===== src/rtl/spi_subunit_sync.sv =====
// SPI peripheral that oversamples SCLK/CS/MOSI in the system clock domain.
// Supports all four SPI modes, any word width, and back-to-back words per CS frame.
module spi_subunit_sync #(
  parameter int DATA_WIDTH  = 8,
  parameter int CPOL        = 0,
  parameter int CPHA        = 0,
  parameter int SYNC_STAGES = 2
) (
  input  logic                  clk,
  input  logic                  rst_n,
  input  logic                  sclk,
  input  logic                  cs,
  input  logic                  mosi,
  output logic                  miso,
  output logic                  miso_oe,
  input  logic [DATA_WIDTH-1:0] tx_data,
  input  logic                  tx_valid,
  output logic                  tx_ready,
  output logic [DATA_WIDTH-1:0] rx_data,
  output logic                  rx_valid,
  output logic                  tx_underrun,
  output logic                  busy
);

  localparam int CW = (DATA_WIDTH > 2) ? $clog2(DATA_WIDTH) : 1;
  localparam logic SclkIdle = (CPOL != 0);
  localparam logic [CW-1:0] LastBit = CW'(DATA_WIDTH - 1);

  typedef enum logic {IDLE, ACTIVE} state_t;

  state_t                  state_q;
  logic [SYNC_STAGES-1:0]  sclkSync_q, csSync_q, mosiSync_q;
  logic                    sclkPrev_q, csPrev_q;
  logic [CW-1:0]           bitCnt_q;
  logic [DATA_WIDTH-1:0]   txBuf_q, txShift_q, rxShift_q, rxData_q;
  logic                    txFull_q, txReady_q, miso_q, busy_q, rxValid_q, txUnderrun_q;

  logic                    sclkNow, csNow, mosiNow;
  logic                    sclkRise, sclkFall, leadEdge, trailEdge, sampleEdge, shiftEdge;
  logic                    csFall, csRise, frameStart, inFrame, sampleEv, shiftEv;
  logic                    wordLoad, bufLoad, consume, txFull_d;
  logic [DATA_WIDTH-1:0]   txShift_d, rxShift_d;

  // Synchronizers idle at the bus-idle levels so reset never fakes an edge.
  always_ff @(posedge clk) begin
    if (!rst_n) begin
      sclkSync_q <= {SYNC_STAGES{SclkIdle}};
      csSync_q   <= '1;
      mosiSync_q <= '0;
      sclkPrev_q <= SclkIdle;
      csPrev_q   <= 1'b1;
    end else begin
      sclkSync_q <= {sclkSync_q[SYNC_STAGES-2:0], sclk};
      csSync_q   <= {csSync_q[SYNC_STAGES-2:0], cs};
      mosiSync_q <= {mosiSync_q[SYNC_STAGES-2:0], mosi};
      sclkPrev_q <= sclkSync_q[SYNC_STAGES-1];
      csPrev_q   <= csSync_q[SYNC_STAGES-1];
    end
  end

  always_comb begin
    sclkNow    = sclkSync_q[SYNC_STAGES-1];
    csNow      = csSync_q[SYNC_STAGES-1];
    mosiNow    = mosiSync_q[SYNC_STAGES-1];
    sclkRise   = sclkNow & ~sclkPrev_q;
    sclkFall   = ~sclkNow & sclkPrev_q;
    leadEdge   = SclkIdle ? sclkFall : sclkRise;
    trailEdge  = SclkIdle ? sclkRise : sclkFall;
    sampleEdge = (CPHA == 0) ? leadEdge : trailEdge;
    shiftEdge  = (CPHA == 0) ? trailEdge : leadEdge;
    csFall     = csPrev_q & ~csNow;
    csRise     = ~csPrev_q & csNow;
    // A cs fall is handled first, so an sclk edge in the same cycle already counts as in-frame.
    frameStart = (state_q == IDLE) && csFall;
    inFrame    = frameStart || ((state_q == ACTIVE) && !csRise);
    sampleEv   = inFrame && sampleEdge;
    shiftEv    = inFrame && shiftEdge;
    wordLoad   = (shiftEv && (bitCnt_q == '0)) || ((CPHA == 0) && frameStart);
    bufLoad    = tx_valid && txReady_q;
    consume    = wordLoad && txFull_q;
    txFull_d   = bufLoad || (txFull_q && !consume);
    txShift_d  = txShift_q;
    if (wordLoad)
      txShift_d = txFull_q ? txBuf_q : '0;
    else if (shiftEv)
      txShift_d = {txShift_q[DATA_WIDTH-2:0], 1'b0};
    rxShift_d  = {rxShift_q[DATA_WIDTH-2:0], mosiNow};
  end

  always_ff @(posedge clk) begin
    if (!rst_n) begin
      state_q      <= IDLE;
      bitCnt_q     <= '0;
      txBuf_q      <= '0;
      txShift_q    <= '0;
      rxShift_q    <= '0;
      rxData_q     <= '0;
      txFull_q     <= 1'b0;
      txReady_q    <= 1'b0;
      miso_q       <= 1'b0;
      busy_q       <= 1'b0;
      rxValid_q    <= 1'b0;
      txUnderrun_q <= 1'b0;
    end else begin
      rxValid_q    <= 1'b0;
      txUnderrun_q <= wordLoad && !txFull_q;
      txFull_q     <= txFull_d;
      txReady_q    <= !txFull_d;
      if (bufLoad)
        txBuf_q <= tx_data;
      txShift_q <= txShift_d;
      miso_q    <= inFrame && txShift_d[DATA_WIDTH-1];
      if (sampleEv) begin
        rxShift_q <= rxShift_d;
        if (bitCnt_q == LastBit) begin
          rxData_q  <= rxShift_d;
          rxValid_q <= 1'b1;
          bitCnt_q  <= '0;
        end else begin
          bitCnt_q <= bitCnt_q + 1'b1;
        end
      end
      case (state_q)
        IDLE: begin
          if (csFall) begin
            state_q <= ACTIVE;
            busy_q  <= 1'b1;
          end
        end
        ACTIVE: begin
          // Partial words are dropped by rewinding the bit counter.
          if (csRise) begin
            state_q  <= IDLE;
            busy_q   <= 1'b0;
            bitCnt_q <= '0;
          end
        end
        default: state_q <= IDLE;
      endcase
    end
  end

  assign miso        = miso_q;
  assign miso_oe     = busy_q;
  assign busy        = busy_q;
  assign tx_ready    = txReady_q;
  assign rx_data     = rxData_q;
  assign rx_valid    = rxValid_q;
  assign tx_underrun = txUnderrun_q;

endmodule

===== config.mk =====
export PLATFORM = asap7
export DESIGN_NAME = spi_subunit_sync
export DESIGN_NICKNAME = d
export VERILOG_FILES = /design/src/rtl/spi_subunit_sync.sv
export SDC_FILE = /design/constraint.sdc
export NUM_CORES = 1
export LEC_CHECK = 0
export BUFFER_PORTS_ARGS = -buffer_cell BUFx2_ASAP7_75t_R
export CAP_MARGIN = 15
export CORE_MARGIN = 1
export CORE_UTILIZATION = 52
export CORNER = BC
export CTS_CLUSTER_SIZE = 12
export DETAILED_ROUTE_END_ITERATION = 16
export GPL_ROUTABILITY_DRIVEN = 0
export HOLD_SLACK_MARGIN = 8.0
export PLACE_DENSITY_LB_ADDON = 0.1
export SLEW_MARGIN = 20
export SYNTH_ARGS = -nofsm -noshare
export SYNTH_HDL_FRONTEND = slang
export SYNTH_SLANG_ARGS = --single-unit

===== constraint.sdc =====
# times in ps, capacitances in fF
create_clock -name clk -period 150 [get_ports clk]
set_input_delay 7.5 -clock clk [delete_from_list [all_inputs] [get_ports clk]]
set_output_delay 7.5 -clock clk [all_outputs]
set_load 1 [all_outputs]

# Word-level counts from Yosys, hierarchy flattened
# Cells that the tools add are included.
# Widths: inputs -> output; s select.
# totals
regBits,49
input_bits,14
output_inout_bits,14
# op_classes
n_bitwise,9
muxes,14
eq_ne,3
add_sub_neg,1
reduce_logical,22
# ops
operator,n
$mux 8,3
$mux 3,4
$logic_and 1x1->1,10
$reduce_and 2->1,3
$mux 1,5
$not 1->1,5
$and 1x1->1,4
$logic_not 1->1,4
$pmux 1 s2,2
$add 3x1->3 const B,1
$eq 3x3->1 const B,1
$logic_not 3->1,1
$logic_or 1x1->1,3
$ne 2x1->1 const B,1
$ne 2x2->1 const B,1
$reduce_bool 2->1,1

# Depth between registers and ports, before layout
# Gate-level depths: netlist (run 1).
# depth
ltp_word,13
ltp_mapped,6
ltp_nobuf,5

# Worst setup path before layout (run 1)
# OpenSTA, ideal clock, no wires.
# synth_timing
kind,reg-to-reg
start,reg csSync_q[1]
end,reg bitCnt_q[1]
path_slack_ps,-21.2
stages_incl_launch_ff,7
required_ps,135.0
setup_ps,15.0
n_path_buf,1
synth_period_minus_slack_ps,171.2
arrival_ps,156.2
path_cell_list,DFFHQNx1 -> BUFx6f -> INVx2 -> MAJx3 -> OR3x1 -> XOR2x2 -> AND2x2
# synth_between
elab_chain_len,8
# synth_rtl
element,line,rtl
start: declaration,32,"logic [SYNC_STAGES-1:0] sclkSync_q, csSync_q, mosiSync_q;"
start signal: assignment,54,"csSync_q <= {csSync_q[SYNC_STAGES-2:0], cs};"
$and 1x1->1 / $not 1->1 (equally long branches),"72, 71",
$logic_not 1->1 / $and 1x1->1 (equally long branches),"75, 71",
"$logic_and 1x1->1, on equally long branches","75, 74",
$logic_or 1x1->1,75,inFrame = frameStart || ((state_q == ACTIVE) && !csRise);
$logic_and 1x1->1,76,sampleEv = inFrame && sampleEdge;
$mux 3,113,if (sampleEv) begin
$mux 3,132,if (csRise) begin
$mux 3 *,123,case (state_q)
end signal: assignment,120,bitCnt_q <= bitCnt_q + 1'b1;
end: declaration,34,logic [CW-1:0] bitCnt_q;
# Mark *: on every way between the ends. The rest lies on a longest branch, timed or not.
# A chain may end at the register's enable or synchronous reset.

# Worst setup path after layout (run 1)
# layout_timing
start,reg csSync_q[1]
end,"reg txReady_q, in the netlist tx_ready"
# layout_between
elab_chain_len,12
# layout_rtl
element,line,rtl
$and 1x1->1 / $not 1->1 (equally long branches),"72, 71",
$logic_not 1->1 / $and 1x1->1 (equally long branches),"75, 71",
"$logic_and 1x1->1, on equally long branches","75, 74",
$logic_or 1x1->1,75,
$logic_and 1x1->1,77,shiftEv = inFrame && shiftEdge;
$logic_and 1x1->1,78,wordLoad = (shiftEv && (bitCnt_q == '0)) || ((CPHA == 0) && frameStart);
$logic_or 1x1->1 *,78,
$logic_and 1x1->1 *,80,consume = wordLoad && txFull_q;
$logic_not 1->1 *,81,txFull_d = bufLoad || (txFull_q && !consume);
$logic_and 1x1->1 *,81,
$logic_or 1x1->1 *,81,
$logic_not 1->1 *,108,txReady_q <= !txFull_d;
end signal: assignment,108,
end: declaration,36,"logic txFull_q, txReady_q, miso_q, busy_q, rxValid_q, txUnderrun_q;"
# Marks and branches as above.

==> reports/metrics.cfg, run 1 <==
[run_status]
outcome=complete, but fails checks
violations=setup timing

[power_and_ir_drop]
p_leak_nw=25.8
powerDensity_mw_per_mm2=23500
pwr-share-clk_pct=25.9
netSwitchingFraction_pct=25.8
ir_drop_mv=6.66
pwr-share-seq_pct=58.6
p_int_uw=665
p_sw_uw=231
total_power_uw=896
combPwrFrac_pct=15.5

[sta]
report.final.slew_viol_count=0
fin_worst_skew_ps=4.10
fin_tns_setup_ps=-191
fin_ws_ps=-13.7
min_period_over_period_pct=109
period_minus_slack_ps=164
slew_headroom_pct=76.6
finalHoldViolations=0
worst_pin_slew_ps=75.0
fmax_ghz=6.11
rsz0062_at_grt=true
setup_viol=23

[place]
place_ws_ps=-17.2
dp_hpwl_um=349
port_buffers=27
placed_area_um2=33.2

[floorplan]
initial_core_util_pct=53.5
io_pins=28
core_um2=53.9
die_w_um=9.45
dieHeight_um=9.45
num_rows=27
dieArea_um2=89.3

[final_layout]
final_common_cell=BUFx2
areaGrowthSynthToFinish_pct=32.1
n_antenna_cell=0
drive_above_1_share_pct=54.2
mostFrequentLayoutCells=70 x BUFx2, 48 x DFFHQNx1, 27 x INVx1, 27 x OA211x2, 23 x BUFx3
stdcell_area_um2=38.1
num-nets-final=312

[critical_path]
critPathCaptureType=flop
worst_ep_arrival_time_ps=204
critical_path.max_stage_delay_ps=53
cp_max_fo=6
required_ps=190
path_cells=BUFx6f, OA211x2, AO21x2, OAI21x1, BUFx3, NOR2x1
startpoint_type=flop
cp_slowest_cell=DFFHQNx2
path_class=flop to flop

[job]
cap_violations=0

[yosys]
synth_seq_area_share_pct=49.5
ys_types=28
synth_comb_area_leader=compound AO/OA/AOI/OAI gates
syn-cell-area_um2=28.9
synth_cells=207
synth_adder_area_share_pct=0.960
synth_area_per_cell_um2=0.139
synth_nets=221
yosysWarnings=1
ys_seq_elements=49
synthXorXnorAreaFrac_pct=0.556
synth_compound_area_share_pct=23.1
synth-simple-area-share_pct=17.2

[drt]
wl_m3_um=258
dr_total_vias=2166
detail_route.wl_per_cell_um=1.47
antenna_left=0
finalWirelength_um=518
vias_per_cell=6.14
firstDrtPassIters=4
wl_m4_um=38
drc=0
wl_m2_um=200
drtIter0Drc=49

[grt]
grt_pass1_vias=2092
grt_max_degree=24
grt-ovfl-total=0
grtUsageTotal_pct=7.58
grt_pass1_wl_um=884

[cts]
clkLatencyLatePin_ps=42
clock_path_buffers=2
cts_tree=done
numCtsBuffers=5
clk_pin_slew_worst_paths_ps=31
ctsHtreeMaxLevel=2
cts.sinks=49
cts-root-buf=BUFx2

[worst_hold_path]
hold_path.class=input pin to flop

## repair_timing
| item | in CTS | in global routing |
|---|---|---|
| setup endpoints to repair | 30 | 29 |
| hold endpoints to repair | 20 | 0 |
| cloned | 2 | 0 |
| hold buffers | 37 | 0 |
| gates resized for setup | 11 | 1 |
| setup buffers | 9 | 2 |
| pin swaps | 18 | 17 |
## layout make-up
class | instances | area, um2
clock buffers | 7 | 0.554
clock inverters | 1 | 0.0729
fillers | 273 | 15.8
inverters | 31 | 1.43
multi-input cells | 116 | 12.4
flip-flops and latches | 49 | 14.3
well taps | 54 | 1.57
repair buffers | 95 | 7.84
## synthesized netlist by cell type
library cell | n | area (um2)
AND2x2 | 10 | 0.875
AND2x4 | 1 | 0.146
AND3x1 | 3 | 0.262
AND4x1 | 1 | 0.102
AO21x1 | 9 | 0.787
AO32x1 | 3 | 0.350
AO33x2 | 1 | 0.146
AOI21x1 | 2 | 0.233
AOI221x1 | 3 | 0.612
BUFx2 | 8 | 0.583
BUFx3 | 1 | 0.0875
BUFx6f | 3 | 0.437
DFFHQNx1 | 49 | 14.3
INVx1 | 28 | 1.22
INVx2 | 3 | 0.175
MAJx2 | 1 | 0.131
MAJx3 | 1 | 0.146
NAND2x1 | 13 | 1.14
NOR2x1 | 6 | 0.525
NOR2x2 | 1 | 0.146
OA211x2 | 27 | 3.15
OA21x2 | 5 | 0.510
OAI21x1 | 5 | 0.583
OAI22x1 | 2 | 0.292
OR2x2 | 1 | 0.0875
OR3x1 | 18 | 1.57
OR5x1 | 1 | 0.117
XOR2x2 | 1 | 0.160
## power by group through the flow
stage / registers (mW) / logic (mW) / clock network, mW
after CTS: 0.525 / 0.135 / 0.233
final: 0.525 / 0.139 / 0.232
after global placement: 0.544 / 0.101 / 0
after global routing: 0.527 / 0.145 / 0.244
after detailed placement: 0.545 / 0.102 / 0
after floorplan: 0.541 / 0.0819 / 0
## stage by stage
| step | hold slack, ps | cells | util, % |
|---|---|---|---|
| after floorplan | 9.65 | 207 | - |
| after global placement | 21.3 | 295 | 61.5 |
| after detailed placement | 21.5 | 295 | 61.5 |
| after CTS | 9.58 | 351 | 70.3 |
| after global routing | 8.15 | 353 | 70.7 |
| final | 10.5 | 353 | 70.7 |
## sequential cells by signal (all words and copies together), names as in the netlist, 2 cells and up
signal and count:
rx_data 8, txBuf_q 8, txShift_q 8, rxShift_q 7, bitCnt_q 3, csSync_q 2, mosiSync_q 2, sclkSync_q 2
## layer usage
metal	vias up	track usage, %	part of all wire, %
M6	0	0	0
M3	93	15.5	50
M1	889	-	-
M7	-	0	0
M4	21	2.91	7.3
M5	2	2.61	4.1
M2	1161	15.8	39
## worst max-delay path: cells and delay by family (launching register included)
| kind | cells | cell delay [ps] |
|---|---|---|
| compound gates | 3 | 67 |
| flops | 1 | 53 |
| buf+inv | 2 | 33 |
| simple gates | 1 | 7 |
## kinds of logic after synthesis
group | count (synthesis)
AOI/OAI and AO/OA | 57
xor gates and xnor gates | 1
adders and majority gates | 2
buffers and inverters | 43
DFF | 49
and+or+nand+nor | 55
## final timing paths
kind                   endpoint  cells past startpoint        start  slack [ps]
setup / recovery       tx_ready                      6  csSync_q[1]         -14
hold reg to reg     csSync_q[1]                      1  csSync_q[0]          34
hold / removal    mosiSync_q[0]                      5         mosi          11
setup reg to reg       tx_ready                      6  csSync_q[1]         -14
(Power assumes the default switching activity.)
==> inputs of run 2 (changes only) <==
--- a/config.mk
+++ b/config.mk
@@ -15,6 +15,7 @@
 export GPL_ROUTABILITY_DRIVEN = 0
 export HOLD_SLACK_MARGIN = 8.0
 export PLACE_DENSITY_LB_ADDON = 0.1
+export SKIP_CTS_REPAIR_TIMING = 1
 export SLEW_MARGIN = 20
 export SYNTH_ARGS = -nofsm -noshare
 export SYNTH_HDL_FRONTEND = slang
==> reports/metrics.cfg, run 2 (synthesized netlist as in run 1, its figures left out) <==
[final_layout]
final_common_cell=BUFx2
num-nets-final=305  ; -2.2%
areaGrowthSynthToFinish_pct=28.9
num-fill-cells=280  ; +2.6%
stdcell_area_um2=37.2  ; -2.4%
mostFrequentLayoutCells=72 x BUFx2, 48 x DFFHQNx1, 27 x INVx1, 27 x OA211x2
drive_above_1_share_pct=52.7  ; -1.4 points
n_antenna_cell=0  ; unchanged

[critical_path]
critPathCaptureType=flop
worst_path_dominant_cell_family=flip-flops
cp_num_buf_inv=1  ; -1
cp_slowest_cell=DFFHQNx2
path_cells=INVx3, MAJx3, OR3x1, XOR2x2, AND2x2
startpoint_type=flop
cp_max_fo=6  ; unchanged
worst_ep_arrival_time_ps=199  ; -4 ps
path_class=flop to flop
critical_path.max_stage_delay_ps=55  ; +2 ps
required_ps=184  ; -5 ps

[place]
placed_area_um2=33.2  ; unchanged
port_buffers=27  ; unchanged
dp_hpwl_um=349  ; unchanged

[floorplan]
io_pins=28  ; unchanged
num_rows=27  ; unchanged
dieArea_um2=89.3  ; unchanged
initial_core_util_pct=53.5  ; unchanged
die_w_um=9.45  ; unchanged
dieHeight_um=9.45  ; unchanged
core_um2=53.9  ; unchanged

[power_and_ir_drop]
combPwrFrac_pct=14.7  ; -0.8 points
p_leak_nw=24.5  ; -4.8%
pwr-share-clk_pct=26.0  ; about the same
powerDensity_mw_per_mm2=23800  ; +1.4%
p_int_uw=660  ; -0.80%
p_sw_uw=226  ; -2.0%
total_power_uw=886  ; -1.1%
netSwitchingFraction_pct=25.5  ; -0.23 points
pwr-share-seq_pct=59.3  ; +0.7 points
ir_drop_mv=5.85  ; -12%

[sta]
min_period_over_period_pct=110  ; +0.76 points
finalHoldViolations=0  ; unchanged
worst_pin_slew_ps=73.4  ; -1.55 ps
fin_ws_ps=-14.8  ; -1.14 ps
report.final.slew_viol_count=0  ; unchanged
setup_viol=28  ; +22%
slew_headroom_pct=77.1  ; +0.49 points
fmax_ghz=6.07  ; -0.69%
rsz0062_at_grt=true
period_minus_slack_ps=165  ; +1.14 ps
fin_worst_skew_ps=3.88  ; -0.223 ps

[worst_hold_path]
hold_path.class=input pin to flop

[cts]
clock_path_buffers=2  ; unchanged
numCtsBuffers=5  ; unchanged
cts-root-buf=BUFx2
clk_pin_slew_worst_paths_ps=30  ; about the same
cts_tree=done
ctsHtreeMaxLevel=2  ; unchanged
clkLatencyLatePin_ps=42  ; about the same
cts.sinks=49  ; unchanged

[drt]
firstDrtPassIters=3  ; -1
drtIter0Drc=45  ; -8.2%
vias_per_cell=6.04  ; -1.6%
dr_total_vias=2090  ; -3.5%
detail_route.wl_per_cell_um=1.44  ; -1.9%
antenna_left=0  ; unchanged
drc=0  ; unchanged
finalWirelength_um=498  ; -3.9%

[grt]
grt_use_m3_pct=13.8  ; -1.7 points
grt_pass1_vias=1873  ; -10%
grt_use_m2_pct=13.8  ; -2.1 points
m4_usage_pct=2.87  ; -0.046 points
grt_max_degree=24  ; unchanged
grt-ovfl-total=0  ; unchanged
grt_pass1_wl_um=784  ; -11%
grtUsageTotal_pct=6.75  ; -0.82 points
grt-busiest-layer=M3

[run_status]
violations=setup timing
outcome=complete, but fails checks

[job]
cap_violations=0  ; unchanged

==> run 2: final cells by class <==
class	instances	area [um2]	area share, %
sequential	49	14.3	38.4
clock buffer	7	0.554	1.49
tap	54	1.57	4.23
clock inverter	1	0.0729	0.196
multi-input combinational	115	12.2	32.7
timing repair buffer	89	7.12	19.1
inverter	31	1.43	3.84
==> run 2: worst paths after layout <==
path / slack [ps] / startpoint / endpoint / cells after the start
hold reg to reg: 32 / csSync_q[0] / csSync_q[1] / 1
setup / recovery: -15 / csSync_q[1] / bitCnt_q[1] / 5
hold / removal: 14 / cs / csSync_q[0] / 5
setup reg to reg: -15 / csSync_q[1] / bitCnt_q[1] / 5
==> run 2: metrics by stage <==
step	hold slack [ps]	cells	TNS (ps)	utilization, %	worst slack, ps
after detailed placement	21.5	295	-335	61.5	-17.2
after CTS	-26.0	303	-301	62.6	-17.1
after floorplan	9.65	207	-171	-	-19.5
final	13.9	346	-186	69.0	-14.8
after global placement	21.3	295	-319	61.5	-16.4
after global routing	11.9	346	-330	69.0	-19.0
==> run 2: worst reg2reg max path, delay by kind of cell (launching register included) <==
kind          cells  stage delay (ps)
xor+xnor          1               27
fa+ha+maj         1               26
buf+inv           1                7
flops             1               55
simple gates      2               43
==> run 2: power groups by stage <==
| stage | Combinational [mW] | Sequential, mW | Clock, mW |
|---|---|---|---|
| finish | 0.130 | 0.526 | 0.230 |
| global route | 0.136 | 0.527 | 0.243 |
| floorplan | 0.0819 | 0.541 | 0 |
| detailed placement | 0.102 | 0.545 | 0 |
| CTS | 0.103 | 0.526 | 0.233 |
| global placement | 0.101 | 0.544 | 0 |
==> run 2: layer usage <==
layer,wire [um],share of wire (%)
M7,0,0
M6,0,0
M5,18,3.6
M4,37,7.4
M3,244,49
M2,198,40
==> inputs of run 3 (changes only) <==
--- a/config.mk
+++ b/config.mk
@@ -15,6 +15,7 @@
 export GPL_ROUTABILITY_DRIVEN = 0
 export HOLD_SLACK_MARGIN = 8.0
 export PLACE_DENSITY_LB_ADDON = 0.1
+export REMOVE_ABC_BUFFERS = 1
 export SKIP_CTS_REPAIR_TIMING = 1
 export SLEW_MARGIN = 20
 export SYNTH_ARGS = -nofsm -noshare
==> reports/metrics.cfg, run 3 (synthesized netlist as in run 1, its figures left out) <==
[drt]
drtIter0Drc=24  ; -47%
dr_total_vias=2100  ; +0.48%
wl_m3_um=237  ; -2.9%
wl_m2_um=193  ; -2.5%
wl_m4_um=39  ; +5.4%
firstDrtPassIters=3  ; unchanged
detail_route.wl_per_cell_um=1.42  ; -1.4%
routed.top_layer=M5
finalWirelength_um=487  ; -2.2%
drc=0  ; unchanged
antenna_left=0  ; unchanged
vias_per_cell=6.12  ; +1.4%

[sta]
hold_slack_ps=11.8  ; -2.09 ps
rsz0062_at_grt=true
fmax_ghz=6.19  ; +2.0%
fin_ws_ps=-11.6  ; +3.21 ps
worst_pin_slew_ps=72.5  ; -0.921 ps
fin_worst_skew_ps=3.16  ; -0.718 ps
finalHoldViolations=0  ; unchanged
setup_viol=24  ; -14%
min_period_over_period_pct=108  ; -2.1 points
period_minus_slack_ps=162  ; -3.21 ps
slew_headroom_pct=77.3  ; +0.29 points
report.final.slew_viol_count=0  ; unchanged

[power_and_ir_drop]
ir_drop_mv=5.25  ; -10%
p_int_uw=656  ; -0.67%
p_sw_uw=219  ; -3.1%
p_leak_nw=24.4  ; -0.69%
netSwitchingFraction_pct=25.1  ; -0.47 points
pwr-share-clk_pct=25.0  ; -1.0 points
powerDensity_mw_per_mm2=23600  ; -0.94%
pwr-share-seq_pct=60.1  ; +0.8 points
combPwrFrac_pct=14.9  ; +0.2 points
total_power_uw=875  ; -1.3%

[final_layout]
mostFrequentLayoutCells=71 x BUFx2, 47 x DFFHQNx1, 27 x OA211x2
multi_input_area_um2=12.3  ; +1.2%
areaGrowthSynthToFinish_pct=28.4
drive_above_1_share_pct=52.9  ; +0.20 points
final_common_cell=BUFx2
n_antenna_cell=0  ; unchanged
num-fill-cells=300  ; +7.1%
seq_area_um2=14.3  ; +0.10%
final_cell_count_no_fill=343  ; -0.87%
num-nets-final=303  ; -0.66%
post-route-util_pct=68.7  ; -0.24 points

[floorplan]
io_pins=28  ; unchanged
initial_core_util_pct=53.5  ; unchanged
num_rows=27  ; unchanged
dieHeight_um=9.45  ; unchanged
dieArea_um2=89.3  ; unchanged
core_um2=53.9  ; unchanged
die_w_um=9.45  ; unchanged

[cts]
cts.sinks=49  ; unchanged
cts-root-buf=BUFx2
cts_tree=done
clk_pin_slew_worst_paths_ps=30  ; about the same
clock_path_buffers=2  ; unchanged
numCtsBuffers=5  ; unchanged
ctsHtreeMaxLevel=2  ; unchanged
clkLatencyLatePin_ps=40  ; -2 ps

[place]
port_buffers=27  ; unchanged
dp_hpwl_um=337  ; -3.4%
place_ws_ps=-18.6  ; -1.43 ps
placedCellCount=294  ; -0.34%

[critical_path]
path_class=flop to flop
worst_ep_arrival_time_ps=195  ; -5 ps
required_ps=183  ; about the same
critical_path.max_stage_delay_ps=52  ; -3 ps
startpoint_type=flop
worstRegToRegCells=5  ; unchanged
cp_max_fo=5  ; -1
critPathCaptureType=flop
cp_slowest_cell=DFFHQNx2
path_cells=INVx2, MAJx3, OR3x1, XOR2x2, AND2x2

[run_status]
violations=setup timing
outcome=complete, but fails checks

[job]
cap_violations=0  ; unchanged

[worst_hold_path]
hold_path.class=input pin to flop
worstHoldPathCells=6  ; +1

[grt]
grt_max_degree=24  ; unchanged
grt_pass1_vias=1833  ; -2.1%
grtUsageTotal_pct=6.55  ; -0.20 points
grt_pass1_wl_um=767  ; -2.2%
grt-ovfl-total=0  ; unchanged

==> run 3: cell types whose count changed in the layout (fill, tap and decap cells not counted), moves of 2 or more <==
cell    before  now
INVx3        2    0
BUFx3       18   15
NOR2x2       1    3
INVx2        3    5
==> run 3: layer usage <==
metal | vias to the layer above | GRT usage, %
M1 | 870 | -
M2 | 1126 | 14.4
M3 | 84 | 12.3
M4 | 20 | 3.05
M5 | 0 | 2.42
M6 | 0 | 0
M7 | - | 0
==> run 3: worst max-delay path, delay by kind of cell (launching register included) <==
| kind | cells | cell delay [ps] |
|---|---|---|
| xor+xnor | 1 | 26 |
| fa+ha+maj | 1 | 27 |
| buf+inv | 1 | 6 |
| flops | 1 | 52 |
| simple gates | 2 | 42 |
==> run 3: layout make-up <==
class | instances | area share [%]
clock buffers | 7 | 1.49
inverters | 31 | 3.85
flip-flops and latches | 49 | 38.6
repair buffers | 86 | 18.6
multi-input cells | 116 | 33.2
well taps | 54 | 4.25
==> run 3: path summary, 6_finish.rpt <==
kind / from / endpoint / slack (ps)
worst min-delay path: tx_valid / tx_ready / 12
worst max-delay path: csSync_q[1] / bitCnt_q[1] / -12
worst min register to register: sclkSync_q[0] / sclkSync_q[1] / 32
worst max register to register: csSync_q[1] / bitCnt_q[1] / -12
==> run 3: through the flow <==
| step | area [um2] | setup TNS [ps] |
|---|---|---|
| after floorplan | 27.8 | -385 |
| after global placement | 33.1 | -227 |
| after detailed placement | 33.1 | -272 |
| after CTS | 33.6 | -272 |
| after global routing | 37.1 | -232 |
| final | 37.1 | -119 |
==> run 3: power by group through the flow <==
stage	sequential, mW	combinational, mW	clock (mW)
after floorplan	0.544	0.0659	0
after global placement	0.544	0.0996	0
final	0.526	0.130	0.219
after CTS	0.525	0.101	0.223
after detailed placement	0.544	0.101	0
after global routing	0.527	0.136	0.235
